File: config.mk
export PLATFORM = asap7
export DESIGN_NAME = dcache_controller
export DESIGN_NICKNAME = d
export VERILOG_FILES = /design/src/rtl/dcache_pkg.sv /design/src/rtl/dcache_tag_array.sv /design/src/rtl/dcache_controller.sv
export SDC_FILE = /design/constraint.sdc
export NUM_CORES = 1
export LEC_CHECK = 0
export BUFFER_PORTS_ARGS = -buffer_cell BUFx2_ASAP7_75t_R
export CELL_PAD_IN_SITES_DETAIL_PLACEMENT = 0
export CELL_PAD_IN_SITES_GLOBAL_PLACEMENT = 1
export CORE_MARGIN = 1
export CORE_UTILIZATION = 40
export CORNER = BC
export CTS_CLUSTER_SIZE = 14
export DETAILED_ROUTE_END_ITERATION = 12
export PLACE_DENSITY_LB_ADDON = 0.1
export SYNTH_ARGS = -nofsm -noshare
export SYNTH_HDL_FRONTEND = slang
export SYNTH_SLANG_ARGS = --single-unit
File: constraint.sdc
# times in ps, capacitances in fF
create_clock -name CLK -period 410 [get_ports CLK]
set_input_delay 41 -clock CLK [delete_from_list [all_inputs] [get_ports CLK]]
set_output_delay 41 -clock CLK [all_outputs]
set_load 5 [all_outputs]
File: src/rtl/dcache_pkg.sv
`default_nettype none
// ============================================================================
//  Module      : dcache_pkg
//  Description : Shared FSM state encoding and default geometry for the
//                data-cache controller.
//  Revision    : 1.0  initial release
// ============================================================================
package dcache_pkg;

    localparam int DEF_ADDR_W  = 10;
    localparam int DEF_DATA_W  = 32;
    localparam int DEF_OFF_W   = 2;
    localparam int DEF_IDX_W   = 5;
    localparam int DEF_MEM_LAT = 4;

    typedef enum logic [1:0] {
        ST_IDLE   = 2'd0,
        ST_REFILL = 2'd1,
        ST_WRITE  = 2'd2,
        ST_DONE   = 2'd3
    } state_t;

endpackage : dcache_pkg
`default_nettype wire

File: src/rtl/dcache_tag_array.sv
`default_nettype none
// ============================================================================
//  Module      : dcache_tag_array
//  Description : Direct-mapped tag/valid store, async clear, comb lookup,
//                single write port.
//  Revision    : 1.0  initial release
// ============================================================================
module dcache_tag_array #(
    parameter int IDX_W = 5,
    parameter int TAG_W = 3
) (
    input  logic             CLK,
    input  logic             RST,
    input  logic [IDX_W-1:0] rd_idx,
    output logic             rd_valid,
    output logic [TAG_W-1:0] rd_tag,
    input  logic             wr_en,
    input  logic [IDX_W-1:0] wr_idx,
    input  logic [TAG_W-1:0] wr_tag
);

    localparam int LINES = 1 << IDX_W;

    logic [LINES-1:0] valid_q, valid_d;
    logic [TAG_W-1:0] tag_q [LINES];
    logic [TAG_W-1:0] tag_d [LINES];

    always_comb begin
        valid_d = valid_q;
        tag_d   = tag_q;
        if (wr_en) begin
            valid_d[wr_idx] = 1'b1;
            tag_d[wr_idx]   = wr_tag;
        end
    end

    always_ff @(posedge CLK or posedge RST) begin
        if (RST) begin
            valid_q <= '0;
            for (int i = 0; i < LINES; i++) tag_q[i] <= '0;
        end else begin
            valid_q <= valid_d;
            tag_q   <= tag_d;
        end
    end

    assign rd_valid = valid_q[rd_idx];
    assign rd_tag   = tag_q[rd_idx];

endmodule : dcache_tag_array
`default_nettype wire

File: src/rtl/dcache_controller.sv
`default_nettype none
// ============================================================================
//  Module      : dcache_controller
//  Description : Direct-mapped write-through, no-write-allocate D-cache FSM.
//                Define DCACHE_STATS_EN to add saturating hit/miss counters.
//  Revision    : 1.0  initial release
// ============================================================================
module dcache_controller
    import dcache_pkg::*;
#(
    parameter int ADDR_W  = DEF_ADDR_W,
    parameter int DATA_W  = DEF_DATA_W,
    parameter int OFF_W   = DEF_OFF_W,
    parameter int IDX_W   = DEF_IDX_W,
    parameter int MEM_LAT = DEF_MEM_LAT
) (
    input  logic              CLK,
    input  logic              RST,
    input  logic              cpu_rd,
    input  logic              cpu_wr,
    input  logic [ADDR_W-1:0] cpu_addr,
    input  logic [DATA_W-1:0] cpu_wdata,
    output logic [DATA_W-1:0] cpu_rdata,
    output logic              stall,
    output logic [IDX_W-1:0]  cache_idx,
    output logic [OFF_W-1:0]  cache_off,
    output logic              cache_we,
    output logic [DATA_W-1:0] cache_wdata,
    input  logic [DATA_W-1:0] cache_rdata,
    output logic [ADDR_W-1:0] mem_addr,
    output logic              mem_we,
    output logic [DATA_W-1:0] mem_wdata,
    input  logic [DATA_W-1:0] mem_rdata
`ifdef DCACHE_STATS_EN
    ,
    output logic [15:0]       hit_cnt,
    output logic [15:0]       miss_cnt
`endif
);

    localparam int TAG_W  = ADDR_W - IDX_W - OFF_W;
    localparam int LINE_W = TAG_W + IDX_W;
    localparam int WAIT_W = $clog2(MEM_LAT + 1);

    state_t              state_q, state_d;
    logic [WAIT_W-1:0]   wait_q, wait_d;
    logic [OFF_W-1:0]    word_q, word_d;
    logic [LINE_W-1:0]   line_q, line_d;

    logic [TAG_W-1:0]    req_tag;
    logic [IDX_W-1:0]    req_idx;
    logic [OFF_W-1:0]    req_off;
    logic                lk_valid;
    logic [TAG_W-1:0]    lk_tag;
    logic                hit;
    logic                wait_last;
    logic                tag_we;

    assign req_tag   = cpu_addr[ADDR_W-1 -: TAG_W];
    assign req_idx   = cpu_addr[OFF_W +: IDX_W];
    assign req_off   = cpu_addr[OFF_W-1:0];
    assign hit       = lk_valid && (lk_tag == req_tag);
    assign wait_last = (wait_q == WAIT_W'(MEM_LAT - 1));

    dcache_tag_array #(
        .IDX_W (IDX_W),
        .TAG_W (TAG_W)
    ) u_tags (
        .CLK      (CLK),
        .RST      (RST),
        .rd_idx   (req_idx),
        .rd_valid (lk_valid),
        .rd_tag   (lk_tag),
        .wr_en    (tag_we),
        .wr_idx   (line_q[IDX_W-1:0]),
        .wr_tag   (line_q[LINE_W-1:IDX_W])
    );

    always_comb begin
        state_d     = state_q;
        wait_d      = wait_q;
        word_d      = word_q;
        line_d      = line_q;
        stall       = 1'b0;
        tag_we      = 1'b0;
        cache_we    = 1'b0;
        cache_wdata = cpu_wdata;
        cache_idx   = req_idx;
        cache_off   = req_off;
        mem_addr    = cpu_addr;
        mem_we      = 1'b0;
        mem_wdata   = cpu_wdata;
        unique case (state_q)
            ST_IDLE: begin
                if (cpu_wr) begin
                    stall    = 1'b1;
                    cache_we = hit;
                    wait_d   = '0;
                    state_d  = ST_WRITE;
                end else if (cpu_rd && !hit) begin
                    stall   = 1'b1;
                    wait_d  = '0;
                    word_d  = '0;
                    line_d  = {req_tag, req_idx};
                    state_d = ST_REFILL;
                end
            end
            // The missing line address is latched so a dropped request still refills.
            ST_REFILL: begin
                stall       = 1'b1;
                cache_idx   = line_q[IDX_W-1:0];
                cache_off   = word_q;
                cache_wdata = mem_rdata;
                mem_addr    = {line_q, word_q};
                if (wait_last) begin
                    cache_we = 1'b1;
                    wait_d   = '0;
                    word_d   = word_q + OFF_W'(1);
                    if (word_q == '1) begin
                        tag_we  = 1'b1;
                        state_d = ST_DONE;
                    end
                end else begin
                    wait_d = wait_q + WAIT_W'(1);
                end
            end
            ST_WRITE: begin
                stall = 1'b1;
                if (wait_last) begin
                    mem_we  = 1'b1;
                    wait_d  = '0;
                    state_d = ST_DONE;
                end else begin
                    wait_d = wait_q + WAIT_W'(1);
                end
            end
            ST_DONE: state_d = ST_IDLE;
            default: state_d = ST_IDLE;
        endcase
        cpu_rdata = (cpu_rd && !stall) ? cache_rdata : '0;
    end

    always_ff @(posedge CLK or posedge RST) begin
        if (RST) begin
            state_q <= ST_IDLE;
            wait_q  <= '0;
            word_q  <= '0;
            line_q  <= '0;
        end else begin
            state_q <= state_d;
            wait_q  <= wait_d;
            word_q  <= word_d;
            line_q  <= line_d;
        end
    end

`ifdef DCACHE_STATS_EN
    logic        retire_hit_q, retire_hit_d;
    logic [15:0] hit_cnt_q, hit_cnt_d;
    logic [15:0] miss_cnt_q, miss_cnt_d;
    logic        hit_inc, miss_inc;

    // Stalled accesses retire in DONE; the hit/miss verdict is captured when they leave IDLE.
    always_comb begin
        retire_hit_d = retire_hit_q;
        hit_inc      = 1'b0;
        miss_inc     = 1'b0;
        if (state_q == ST_IDLE) begin
            if (cpu_wr)           retire_hit_d = hit;
            else if (cpu_rd && hit) hit_inc    = 1'b1;
            else if (cpu_rd)      retire_hit_d = 1'b0;
        end else if (state_q == ST_DONE) begin
            hit_inc  = retire_hit_q;
            miss_inc = !retire_hit_q;
        end
        hit_cnt_d  = (hit_inc  && hit_cnt_q  != 16'hFFFF) ? hit_cnt_q  + 16'd1 : hit_cnt_q;
        miss_cnt_d = (miss_inc && miss_cnt_q != 16'hFFFF) ? miss_cnt_q + 16'd1 : miss_cnt_q;
    end

    always_ff @(posedge CLK or posedge RST) begin
        if (RST) begin
            retire_hit_q <= 1'b0;
            hit_cnt_q    <= '0;
            miss_cnt_q   <= '0;
        end else begin
            retire_hit_q <= retire_hit_d;
            hit_cnt_q    <= hit_cnt_d;
            miss_cnt_q   <= miss_cnt_d;
        end
    end

    assign hit_cnt  = hit_cnt_q;
    assign miss_cnt = miss_cnt_q;
`endif

`ifndef SYNTHESIS
    a_store_held: assert property (@(posedge CLK) disable iff (RST)
        (state_q == ST_WRITE) |-> cpu_wr);
`endif

endmodule : dcache_controller
`default_nettype wire

# After elaboration in Yosys (flattened, before gate mapping)

Cells that the tools add are included.

Bits in registers: 143
Input bits: 110
Logic and storage cells: 115

Add/sub/neg operators: 2
$lt $le $gt $ge: 6
Equality and inequality tests: 12
Multiplexer cells: 39
Bitwise gates (word level): 4
Reductions and logical operators: 15

Operators by type and width:

| operator                                                           | count |
|---|---|
| bitwise mux 96 bit                                                 | 1 |
| two-way mux 32 bit                                                 | 2 |
| OR 32 bit                                                          | 1 |
| two-way mux 2 bit                                                  | 9 |
| two-way mux 3 bit                                                  | 6 |
| binary-select mux 3 bit (select 5 bit)                             | 1 |
| demux 3 bit (select 5 bit)                                         | 1 |
| greater-or-equal comparator 6 bit (second input constant)          | 2 |
| < comparator 5 x 6 -> 1 bit (second input constant)                | 2 |
| inverter 5 -> 6 bit                                                | 2 |
| two-way mux 1 bit                                                  | 10 |
| two-way mux 10 bit                                                 | 1 |
| inequality test 2 bit (second input constant)                      | 5 |
| one-hot mux 2 bit (4 select lines)                                 | 1 |
| AND reduction 4 bit                                                | 2 |
| == test 2 bit (second input constant)                              | 3 |
| < comparator 6 x 1 -> 1 bit (second input constant)                | 1 |
| one-hot mux 3 bit (2 select lines)                                 | 1 |
| binary-select mux 1 bit (select 5 bit)                             | 1 |
| demux 1 bit (select 5 bit)                                         | 1 |
| greater-or-equal comparator 5 x 1 -> 1 bit (second input constant) | 1 |
| logical AND 1 bit                                                  | 5 |
| two-way mux 5 bit                                                  | 1 |
| one-hot mux 1 bit (2 select lines)                                 | 2 |
| 14 further kinds                                                   | 16 |

# Logic depth before layout (Yosys ltp)

Gate-level depths: netlist of run 1.

Depth in word-level cells: 14
Gate-level depth with buffers: 13
Gate-level depth less buffers: 9

# Cells and area by module

A second synthesis of run 1 with hierarchy kept.

Cells, all modules: 958
Area, all modules: 125.505 µm²

Modules (own cells, without submodules):

| module            | times used | cells each | area each (µm²) | sequential area each (µm²) |
|---|---|---|---|---|
| dcache_tag_array  | 1          | 693        | 98.444          | 48.522 |
| dcache_controller | 1          | 265        | 27.060          | 5.686 |

# Worst setup path after synthesis of run 1

No wires, ideal clock.

Kind: input to output
Start point: in cpu_addr[2]
End point: out cpu_rdata[25]
Arrival time: 285.8 ps
Required time: 369.0 ps
Setup slack: 83.2 ps
Cell stages on the path: 12
Buffers on the path: 3
Path through: BUFx6f -> INVx1 -> AND2x2 -> AO33x2 -> OA211x2 -> OR4x2 -> XNOR2x1 -> AND4x2 -> OA21x2 -> BUFx6f -> BUFx6f -> OA211x2

Longest elaborated chain between the ends: 14
Elaborated cells on any way between the ends: 16

RTL lines:

| item                                                  | line                     | source |
|---|---|---|
| start: declaration                                    | dcache_controller.sv:21  | `input logic [ADDR_W-1:0] cpu_addr,` |
| inverter 5 -> 6 bit (not written as such)             | dcache_tag_array.sv:48   | `assign rd_tag = tag_q[rd_idx];` |
| binary-select mux 3 bit (select 5 bit)                | dcache_tag_array.sv:48   |  |
| two-way mux 3 bit (not written as such) (2 in series) | dcache_tag_array.sv:48   |  |
| == test 3 bit                                         | dcache_controller.sv:62  | `assign hit = lk_valid && (lk_tag == req_tag);` |
| logical AND 1 bit (*)                                 | dcache_controller.sv:62  |  |
| logical NOT 1 bit (*)                                 | dcache_controller.sv:100 | `end else if (cpu_rd && !hit) begin` |
| logical AND 1 bit (*)                                 | dcache_controller.sv:100 |  |
| two-way mux 1 bit (*)                                 | dcache_controller.sv:100 |  |
| two-way mux 1 bit (*)                                 | dcache_controller.sv:95  | `if (cpu_wr) begin` |
| one-hot mux 1 bit (2 select lines) (*)                | dcache_controller.sv:93  | `unique case (state_q)` |
| logical NOT 1 bit (*)                                 | dcache_controller.sv:140 | `cpu_rdata = (cpu_rd && !stall) ? cache_rdata : '0;` |
| logical AND 1 bit (*)                                 | dcache_controller.sv:140 |  |
| two-way mux 32 bit (*)                                | dcache_controller.sv:140 |  |
| end: declaration                                      | dcache_controller.sv:23  | `output logic [DATA_W-1:0] cpu_rdata,` |

Mark *: on every way between the ends. The rest lies on a longest branch, timed or not. The select of a mux whose other input is x is not followed.

# Final worst setup path of run 1

Start point: in cpu_addr[3]
End point: out cpu_rdata[24]

The elaborated chain is that of the path after synthesis.

==> impl_metrics.env, run 1 <==
export IMPL_timing_final_crit_share_pct=102
export IMPL_final_cell_mix="BUFx2 (226), NAND2x1 (157), DFFASRHQNx1 (143), TIEHIx1 (143), AOI21x1 (105)"
export IMPL_cts_sinks=143
export IMPL_diodes=0
export IMPL_route_detailed_wl_per_inst_um=2.55
export IMPL_yosysWarnings=1
export IMPL_viasPerCell=7.40
export IMPL_synth_cell_types=33
export IMPL_num_io_pins=226
export IMPL_ff2ff_setup_slack_ps=118
export IMPL_setup_viol=32
export IMPL_required_ps=369
export IMPL_fillerInstances=1754
export IMPL_grt_use_m4_pct=2.59
export IMPL_die_x_um=20.1
export IMPL_placed_cells_incl_taps=1356
export IMPL_failed_checks="negative setup slack"
export IMPL_worst_path_max_delay_cell="OA21x2"
export IMPL_r2r_cells=7
export IMPL_slew_headroom_pct=15.9
export IMPL_yosysSeqAreaShare_pct=41.6
export IMPL_die_area_um2=402
export IMPL_synth_area_um2=130
export IMPL_critPathKind="input port to output pin"
export IMPL_min_path_type="input port to asynchronous set/reset pin"
export IMPL_layout_setup_ws_ps=-6.29
export IMPL_ys_ff_latch=143
export IMPL_clock_latency_ps=64
export IMPL_status="finished, violations left"
export IMPL_crit_chain="BUFx2, BUFx6f, NAND2x1, AO33x2, OR5x1, AND4x1, XNOR2x2, AND4x2, OA21x2, OA211x2, BUFx2"
export IMPL_vias=10283
export IMPL_critPathArrivalTime_ps=375
export IMPL_cts_tree="built"
export IMPL_design_area_um2=155
export IMPL_drv_slew=0
export IMPL_place_area_um2=149
export IMPL_drt_wl_total_um=3540
export IMPL_initial_core_util_pct=40.7
export IMPL_coreArea_um2=320
export IMPL_place_hpwl_um=2580
export IMPL_critPathLaunch="cpu_addr[3]"
export IMPL_slowest_delay_ps=35
export IMPL_path_buf_inv=3
export IMPL_critPathCapture="cpu_rdata[24]"
export IMPL_path_delay_family="simple AND/OR/NAND/NOR gates"
export IMPL_cts_root_buf="BUFx4"
export IMPL_rsz0062_at_grt="true"
export IMPL_synth_comb_area_leader="simple AND/OR/NAND/NOR gates"
export IMPL_m3_usage_pct=20.7
export IMPL_worst_pin_slew_ps=269
export IMPL_grt_max_degree=87
export IMPL_die_h_um=20.1
export IMPL_cts_setup_buffers=0
export IMPL_maxCapViolCount=0
export IMPL_fin_crit_ps=416
export IMPL_finalNonFillerCells=1389
export IMPL_powerDensity_nw_per_um2=10200
export IMPL_firstDrtPassIters=4
export IMPL_leakage_nw=78.6
export IMPL_synth_compound_area_share_pct=22.3
export IMPL_synth_xor_area_share_pct=0.783
export IMPL_synthCells=954
export IMPL_final_nets=1354
export IMPL_drc_errors=0
export IMPL_rows=66
export IMPL_htree_levels=4
export IMPL_clk_pin_slew_ps=12
export IMPL_area_growth_syn_to_layout_pct=18.5
export IMPL_grt_pass1_wl_um=5270
export IMPL_worst_setup_path_end_kind="output pin"
export IMPL_synthSimpleGateAreaFrac_pct=26.7
export IMPL_mostFrequentLayoutCell="BUFx2"
export IMPL_grt_util_all_layers_pct=10.5
export IMPL_timing_rr_end="u_tags.tag_q[42]"
export IMPL_crit_path_start_kind="input port"
export IMPL_r2r_start="state_q[0]"
export IMPL_synth_area_per_cell_um2=0.137
export IMPL_max_freq_ghz=2.40
export IMPL_grtUsagem2_pct=24.4
export IMPL_p_total_mw=1.58
export IMPL_cts_hold_buffers=0
export IMPL_globalRouteOverflowTotal=0
export IMPL_drive_gt1_share_pct=36.0
export IMPL_cts_resized=0
export IMPL_ir_drop_mv=3.05
export IMPL_clockBufferDepth=2
export IMPL_drtAntennaViolNets=0
export IMPL_synthAdderAreaFrac_pct=0
export IMPL_grt_pass1_vias=9062
export IMPL_portBuffers=225
export IMPL_hold_slack_ps=6.38
export IMPL_path_max_fanout=48
export IMPL_skew_ps=4.47
export IMPL_initialDrtViolationCount=277
export IMPL_timing_critical_path_mode_cell="BUFx2"
export IMPL_cp_depth=11
export IMPL_cts_buffers=17
export IMPL_busiest_layer="M2"
export IMPL_hold_viol_final=0
export IMPL_place_congestion=0.584
[per-layer routing]
layer / up-vias / part of all wire [%] / routed length [um]
M7: - / 0 / 0
M6: 0 / 0 / 0
M5: 0 / 5.8 / 207
M4: 204 / 7.0 / 249
M3: 595 / 48 / 1700
M2: 5799 / 39 / 1390
M1: 3685 / - / -
[kinds of logic (layout without fill, tap and decap cells)]
group	after synthesis	in the layout
AO/OA/AOI/OAI	256	257
XOR/XNOR	6	6
buffers and inverters	154	314
flip-flops	143	143
other	1	143
AND/OR/NAND/NOR	394	394
[cell type report]
class	count	area, um2	area share (%)
timing repair buffer	243	18.4	11.9
inverter	39	1.81	1.17
multi-input combinational	657	65.0	42.0
tie	143	6.25	4.05
tap	132	3.85	2.49
clock buffer	21	4.08	2.64
clock inverter	11	0.977	0.632
sequential	143	54.2	35.1
[how the worst min path moves through the flow]
stage | slack, ps | start | end | cells after the start
finish | 6 | RST | u_tags.tag_q[92] | 2
global placement | 37 | u_tags.valid_q[30] | u_tags.valid_q[30] | 1
global route | 6 | RST | u_tags.tag_q[92] | 2
detailed placement | 37 | u_tags.valid_q[22] | u_tags.valid_q[22] | 1
floorplan | 36 | u_tags.valid_q[12] | u_tags.valid_q[12] | 1
CTS | 9 | cpu_wr | state_q[0] | 4
[flip-flops by register name, summed over array words and instances (netlist names)]
register        flops
wait_q              3
u_tags.tag_q       96
line_q              8
state_q             2
u_tags.valid_q     32
word_q              2
[synthesized netlist by cell type]
cell	number	area, um2
AO33x2	22	3.21
AO21x1	54	4.72
INVx6	1	0.117
OR4x2	1	0.117
OR3x1	10	0.875
BUFx3	7	0.612
OAI21x1	3	0.350
NOR2x1	33	2.89
OR5x1	2	0.233
AO31x2	1	0.233
OA21x2	8	0.816
AND3x1	95	8.31
AOI21x1	105	12.2
AND4x2	1	0.117
OA33x2	1	0.146
AND2x2	59	5.16
XNOR2x2	2	0.321
TIEHIx1	1	0.0437
AOI211x1	1	0.175
NAND2x1	157	13.7
BUFx2	97	7.07
INVx1	38	1.66
BUFx12f	2	0.525
BUFx6f	8	1.17
BUFx4f	1	0.117
AO32x1	1	0.117
XNOR2x1	4	0.700
OA211x2	59	6.88
AND4x1	9	0.919
OR4x1	7	0.714
DFFASRHQNx1	143	54.2
AOI22x1	1	0.146
OR2x2	20	1.75
[power breakdown]
group          leakage (nW)  internal (mW)  switching, mW  total [mW]
Clock                  4.59          0.293          0.231       0.524
Sequential             14.5          0.340         0.0411       0.381
Combinational          59.6          0.216          0.458       0.675
Total                  78.6          0.849          0.730        1.58
[per-stage QoR]
| step | TNS, ps | utilization (%) | worst slack (ps) |
|---|---|---|---|
| finish | -135 | 48.2 | -6.29 |
| global placement | 0 | 46.6 | 9.65 |
| detailed placement | 0 | 46.6 | 11.7 |
| CTS | 0 | 48.2 | 1.83 |
| floorplan | 0 | - | 83.2 |
| global route | -5.17 | 48.2 | -1.09 |
No activity file was read; power rests on OpenSTA's default activity.
==> inputs of run 2 (changes only) <==
CORE_ASPECT_RATIO = 1.2   (was not set)
TNS_END_PERCENT = 100   (was not set)
==> run 2 against run 1 <==
  * The flow now finishes without violations
  * Via count is 1.1% lower
  * Sequential share of layout area is 0.20 points lower
  * Worst hold slack better by 5.7 ps
  * Critical path depth decreased by 2
  * Final cell count is 0.86% higher
  * Highest routed layer unchanged
  * Clock-buffer cell count grew 6
  * Clock power grew 3%
  * Power up 0.96%
  * Die area hardly changed
  * Final area rose by 0.57%
  * Routed wire length about the same
==> impl_metrics.env, run 2 (synthesis results as in run 1) <==
export IMPL_status="finished, final reports clean"
export IMPL_drv_slew=0
export IMPL_initial_core_util_pct=40.9
export IMPL_clock_latency_ps=67
export IMPL_place_congestion=0.551
export IMPL_cts_sinks=143
export IMPL_finalSetupTns_ps=0
export IMPL_hold_viol_final=0
export IMPL_route_detailed_wl_per_inst_um=2.53
export IMPL_swShare_pct=43.9
export IMPL_viasPerCell=7.26
export IMPL_die_h_um=21.8
export IMPL_critPathKind="flop to output pin"
export IMPL_leakage_nw=79.1
export IMPL_vias=10172
export IMPL_skew_ps=7.97
export IMPL_grt_util_all_layers_pct=10.3
export IMPL_initialDrtViolationCount=409
export IMPL_min_path_type="input port to asynchronous set/reset pin"
export IMPL_largest_register="u_tags.tag_q"
export IMPL_drive_gt1_share_pct=36.0
export IMPL_critPathLaunch="u_tags.tag_q[87]"
export IMPL_clk_pin_slew_ps=11
export IMPL_path_max_fanout=17
export IMPL_p_clk_share_pct=34.0
export IMPL_cts_buffers=17
export IMPL_num_io_pins=226
export IMPL_die_x_um=18.5
export IMPL_switchingPower_mw=0.699
export IMPL_hold_slack_ps=12.1
export IMPL_combPwrFrac_pct=42.0
export IMPL_p_int_mw=0.895
export IMPL_final_nets=1356
export IMPL_power_share_sequential_pct=24.0
export IMPL_slew_headroom_pct=50.1
export IMPL_timing_final_crit_share_pct=95.2
export IMPL_worst_setup_path_end_kind="output pin"
export IMPL_setup_viol=0
export IMPL_cts_root_buf="BUFx4"
export IMPL_firstDrtPassIters=4
export IMPL_top_regs="u_tags.tag_q: 96 flops, u_tags.valid_q: 32 flops, line_q: 8 flops"
export IMPL_maxCapViolCount=0
export IMPL_fillerInstances=1708
export IMPL_cts_resized=0
export IMPL_fin_crit_ps=390
export IMPL_coreArea_um2=319
export IMPL_cts_setup_buffers=0
export IMPL_die_area_um2=403
export IMPL_drt_wl_total_um=3550
export IMPL_worst_pin_slew_ps=160
export IMPL_powerDensity_nw_per_um2=10300
export IMPL_largest_register_ffs=96
export IMPL_diodes=0
export IMPL_crit_path_start_kind="flop"
export IMPL_critPathArrivalTime_ps=349
export IMPL_globalRouteOverflowTotal=0
export IMPL_portBuffers=225
export IMPL_drc_errors=0
export IMPL_final_cell_mix="BUFx2 (229), NAND2x1 (157), DFFASRHQNx1 (143), TIEHIx1 (143), AOI21x1 (105)"
export IMPL_max_freq_ghz=2.56
export IMPL_r2r_start="u_tags.tag_q[87]"
export IMPL_grt_max_degree=81
export IMPL_grt_pass1_wl_um=5210
export IMPL_mostFrequentLayoutCell="BUFx2"
export IMPL_cts_tree="built"
export IMPL_seqCellArea_um2=54.2
export IMPL_htree_levels=4
export IMPL_required_ps=369
export IMPL_drtAntennaViolNets=0
export IMPL_multi_input_area_um2=65.0
export IMPL_clockBufferDepth=2
export IMPL_rsz0062_at_grt="false"
export IMPL_area_growth_syn_to_layout_pct=19.2
export IMPL_rows=72
export IMPL_ir_drop_mv=4.73
export IMPL_grt_pass1_vias=8817
export IMPL_place_hpwl_um=2570
run 2: cell count changes in the layout (fill, tap and decap cells not counted):
cell and delta:
BUFx24 +1, BUFx8 +5, INVx5 -3, BUFx2 +3, BUFx3 +2, BUFx6f -3
INVx4 -5
run 2: layer usage:
metal / vias to the layer above / GRT usage [%] / routed length (um)
M1: 3690 / - / -
M2: 5790 / 25.2 / 1390
M3: 626 / 20.1 / 1680
M4: 66 / 3.12 / 402
M5: 0 / 2.19 / 67
M6: 0 / 0 / 0
M7: - / 0 / 0
run 2: path summary, 6_finish.rpt:
check	to	slack [ps]	cells after the start
setup / recovery	cpu_rdata[19]	20	9
hold / removal	u_tags.tag_q[9]	12	4
setup reg to reg	wait_q[2]	119	9
hold reg to reg	u_tags.valid_q[28]	37	1
max in group asynchronous	u_tags.tag_q[41]	294	5
min in group CLK	state_q[0]	14	4
run 2: timing repair:
item / CTS / global route
hold endpoints to repair: 25 / 0
endpoints found under the setup margin: 0 / 32
hold buffers: 2 / 0
run 2: critical path: stages, from the launching register on:
cell         delay, ps
DFFASRHQNx1         48
NAND2x1              8
AO33x2              30
OR5x1               37
AND4x1              21
XNOR2x2             22
AND4x2              31
OA21x2              34
OA211x2             26
BUFx2               20
run 2: power by group through the flow:
stage	clock, mW	combinational (mW)	sequential [mW]
floorplan	0	0.559	0.373
global placement	0	0.672	0.390
detailed placement	0	0.670	0.390
CTS	0.546	0.671	0.383
global route	0.564	0.698	0.385
finish	0.542	0.670	0.383
run 2: area by class of cell:
type / count / area share (%)
multi-input combinational: 657 / 41.8
sequential: 143 / 34.9
timing repair buffer: 245 / 12.0
tie: 143 / 4.02
clock buffer: 27 / 3.24
tap: 144 / 2.70
inverter: 39 / 1.16
clock inverter: 3 / 0.150
run 2: per-stage QoR:
| stage | cell area, um2 | utilization, % | total power, mW | setup slack [ps] | cells |
|---|---|---|---|---|---|
| after floorplan | 137 | - | 0.932 | 83.2 | 1096 |
| after detailed placement | 150 | 47.0 | 1.06 | 11.4 | 1368 |
| after global routing | 155 | 48.7 | 1.65 | 9.87 | 1401 |
| after global placement | 150 | 47.0 | 1.06 | 12.8 | 1368 |
| after CTS | 155 | 48.7 | 1.60 | 1.24 | 1400 |
| final | 155 | 48.7 | 1.59 | 19.7 | 1401 |
==> inputs of run 3 (changes only) <==
CORE_UTILIZATION = 44   (was 40)
GPL_ROUTABILITY_DRIVEN = 0   (was not set)
==> run 3 against run 2 <==
  * Core utilization rose by 4.4 points
  * Critical path depth grew 2
  * Setup slack got worse by 16 ps
  * Critical path type is now input port to output pin
  * Largest cell class unchanged
==> impl_metrics.env, run 3 (synthesis results as in run 1) <==
export IMPL_maxCapViolCount=0
export IMPL_final_nets=1353
export IMPL_grt_pass1_wl_um=5190
export IMPL_initial_core_util_pct=44.7
export IMPL_ff2ff_setup_slack_ps=119
export IMPL_portBuffers=225
export IMPL_worst_setup_path_end_kind="output pin"
export IMPL_clk_pin_slew_ps=12
export IMPL_final_util_pct=53.1
export IMPL_diodes=0
export IMPL_drv_slew=0
export IMPL_slew_headroom_pct=33.0
export IMPL_drive_gt1_share_pct=35.9
export IMPL_grt_util_all_layers_pct=11.1
export IMPL_cts_root_buf="BUFx4"
export IMPL_grt_pass1_vias=8889
export IMPL_crit_chain="BUFx2, BUFx24, NAND2x1, AO33x2, OR4x1, AND4x1, XNOR2x2, AND4x2, OA21x2, OA211x2, BUFx2"
export IMPL_max_freq_ghz=2.46
export IMPL_crit_path_start_kind="input port"
export IMPL_critPathLaunch="cpu_addr[3]"
export IMPL_route_detailed_wl_per_inst_um=2.48
export IMPL_timing_rr_end="u_tags.valid_q[17]"
export IMPL_firstDrtPassIters=4
export IMPL_viasPerCell=7.35
export IMPL_timing_critical_path_mode_cell="BUFx2"
export IMPL_path_delay_family="simple AND/OR/NAND/NOR gates"
export IMPL_vias=10237
export IMPL_final_cell_mix="BUFx2 (225), NAND2x1 (156), DFFASRHQNx1 (143), TIEHIx1 (143), AOI21x1 (105)"
export IMPL_ir_drop_mv=3.95
export IMPL_clock_latency_ps=65
export IMPL_status="finished, final reports clean"
export IMPL_fillerInstances=1653
export IMPL_path_max_fanout=61
export IMPL_hold_viol_final=0
export IMPL_die_area_um2=369
export IMPL_die_h_um=20.9
export IMPL_globalRouteOverflowTotal=0
export IMPL_die_x_um=17.7
export IMPL_cts_hold_buffers=0
export IMPL_area_growth_syn_to_layout_pct=18.8
export IMPL_slowest_delay_ps=34
export IMPL_rows=69
export IMPL_multi_input_area_um2=65.0
export IMPL_leakage_nw=78.7
export IMPL_seqCellArea_um2=54.2
export IMPL_rsz0062_at_grt="false"
export IMPL_htree_levels=4
export IMPL_fin_crit_ps=407
export IMPL_path_buf_inv=3
export IMPL_cts_sinks=143
export IMPL_finalSetupTns_ps=0
export IMPL_r2r_start="state_q[0]"
export IMPL_largest_register_ffs=96
export IMPL_drtAntennaViolNets=0
export IMPL_powerDensity_nw_per_um2=10100
export IMPL_drc_errors=0
export IMPL_timing_final_crit_share_pct=99.2
export IMPL_critPathCapture="cpu_rdata[4]"
export IMPL_r2r_cells=7
export IMPL_worst_pin_slew_ps=214
export IMPL_min_path_type="input port to asynchronous set/reset pin"
export IMPL_cts_tree="built"
export IMPL_setup_viol=0
export IMPL_cp_depth=11
export IMPL_place_hpwl_um=2520
export IMPL_cts_buffers=17
export IMPL_top_regs="u_tags.tag_q: 96 flops, u_tags.valid_q: 32 flops, line_q: 8 flops"
export IMPL_required_ps=369
export IMPL_critPathKind="input port to output pin"
export IMPL_drt_wl_total_um=3460
export IMPL_worst_path_max_delay_cell="OA21x2"
export IMPL_grt_max_degree=75
export IMPL_num_io_pins=226
export IMPL_initialDrtViolationCount=287
export IMPL_skew_ps=6.27
export IMPL_largest_register="u_tags.tag_q"
export IMPL_critPathArrivalTime_ps=366
export IMPL_clockBufferDepth=2
export IMPL_coreArea_um2=292
export IMPL_mostFrequentLayoutCell="BUFx2"
run 3: how the worst min path moves through the flow:
stage / start / endpoint / slack [ps]
after detailed placement: u_tags.valid_q[10] / u_tags.valid_q[10] / 38
final: RST / u_tags.tag_q[91] / 8
after floorplan: u_tags.valid_q[12] / u_tags.valid_q[12] / 36
after global routing: RST / u_tags.tag_q[92] / 6
after global placement: u_tags.valid_q[28] / u_tags.valid_q[28] / 37
after CTS: cpu_wr / state_q[0] / 12
run 3: metrics by stage:
stage	power (mW)	setup WS [ps]	std cells	instance area, um2	hold WS [ps]
2_1_floorplan	0.932	83.2	1096	137	36.0
3_3_place_gp	1.06	15.8	1361	150	37.1
3_5_place_dp	1.06	10.6	1361	150	37.5
4_1_cts	1.56	5.30	1392	155	11.8
5_1_grt	1.61	2.46	1393	155	6.26
6_report	1.56	3.29	1393	155	7.89
run 3: worst reg2reg max path, stage delays in order, from the launching register on:
cell	delay (ps)
DFFASRHQNx1	57
INVx1	30
AND2x2	25
AND2x2	17
AND3x1	27
AND3x1	61
NAND2x1	42
NAND2x1	16
run 3: final cells by class:
class	instances	share of cell area, %
Inverter	39	1.17
Timing Repair Buffer	242	12.0
Sequential cell	143	35.0
Clock buffer	19	2.44
Tap cell	138	2.60
Multi-Input combinational cell	657	42.0
Tie cell	143	4.04
Clock inverter	12	0.800
run 3: per-layer routing:
layer / routed length (um) / part of all wire [%] / GRT usage [%] / vias up
M1: - / - / - / 3682
M2: 1390 / 40 / 26.2 / 5871
M3: 1690 / 49 / 22.7 / 617
M4: 307 / 8.9 / 3.21 / 67
M5: 69 / 2.0 / 1.99 / 0
M6: 0 / 0 / 0 / 0
M7: 0 / 0 / 0 / -
run 3: timing repair:
action                                 in CTS  in global routing
endpoints found under the hold margin       0                  0
setup buffers                               0                  0
gates resized for setup                     0                  1
setup endpoints to repair                   0                 33
run 3: power breakdown:
group,internal (mW),total [mW],switching [mW]
logic,0.216,0.675,0.459
registers,0.340,0.379,0.0386
clock network,0.276,0.505,0.229
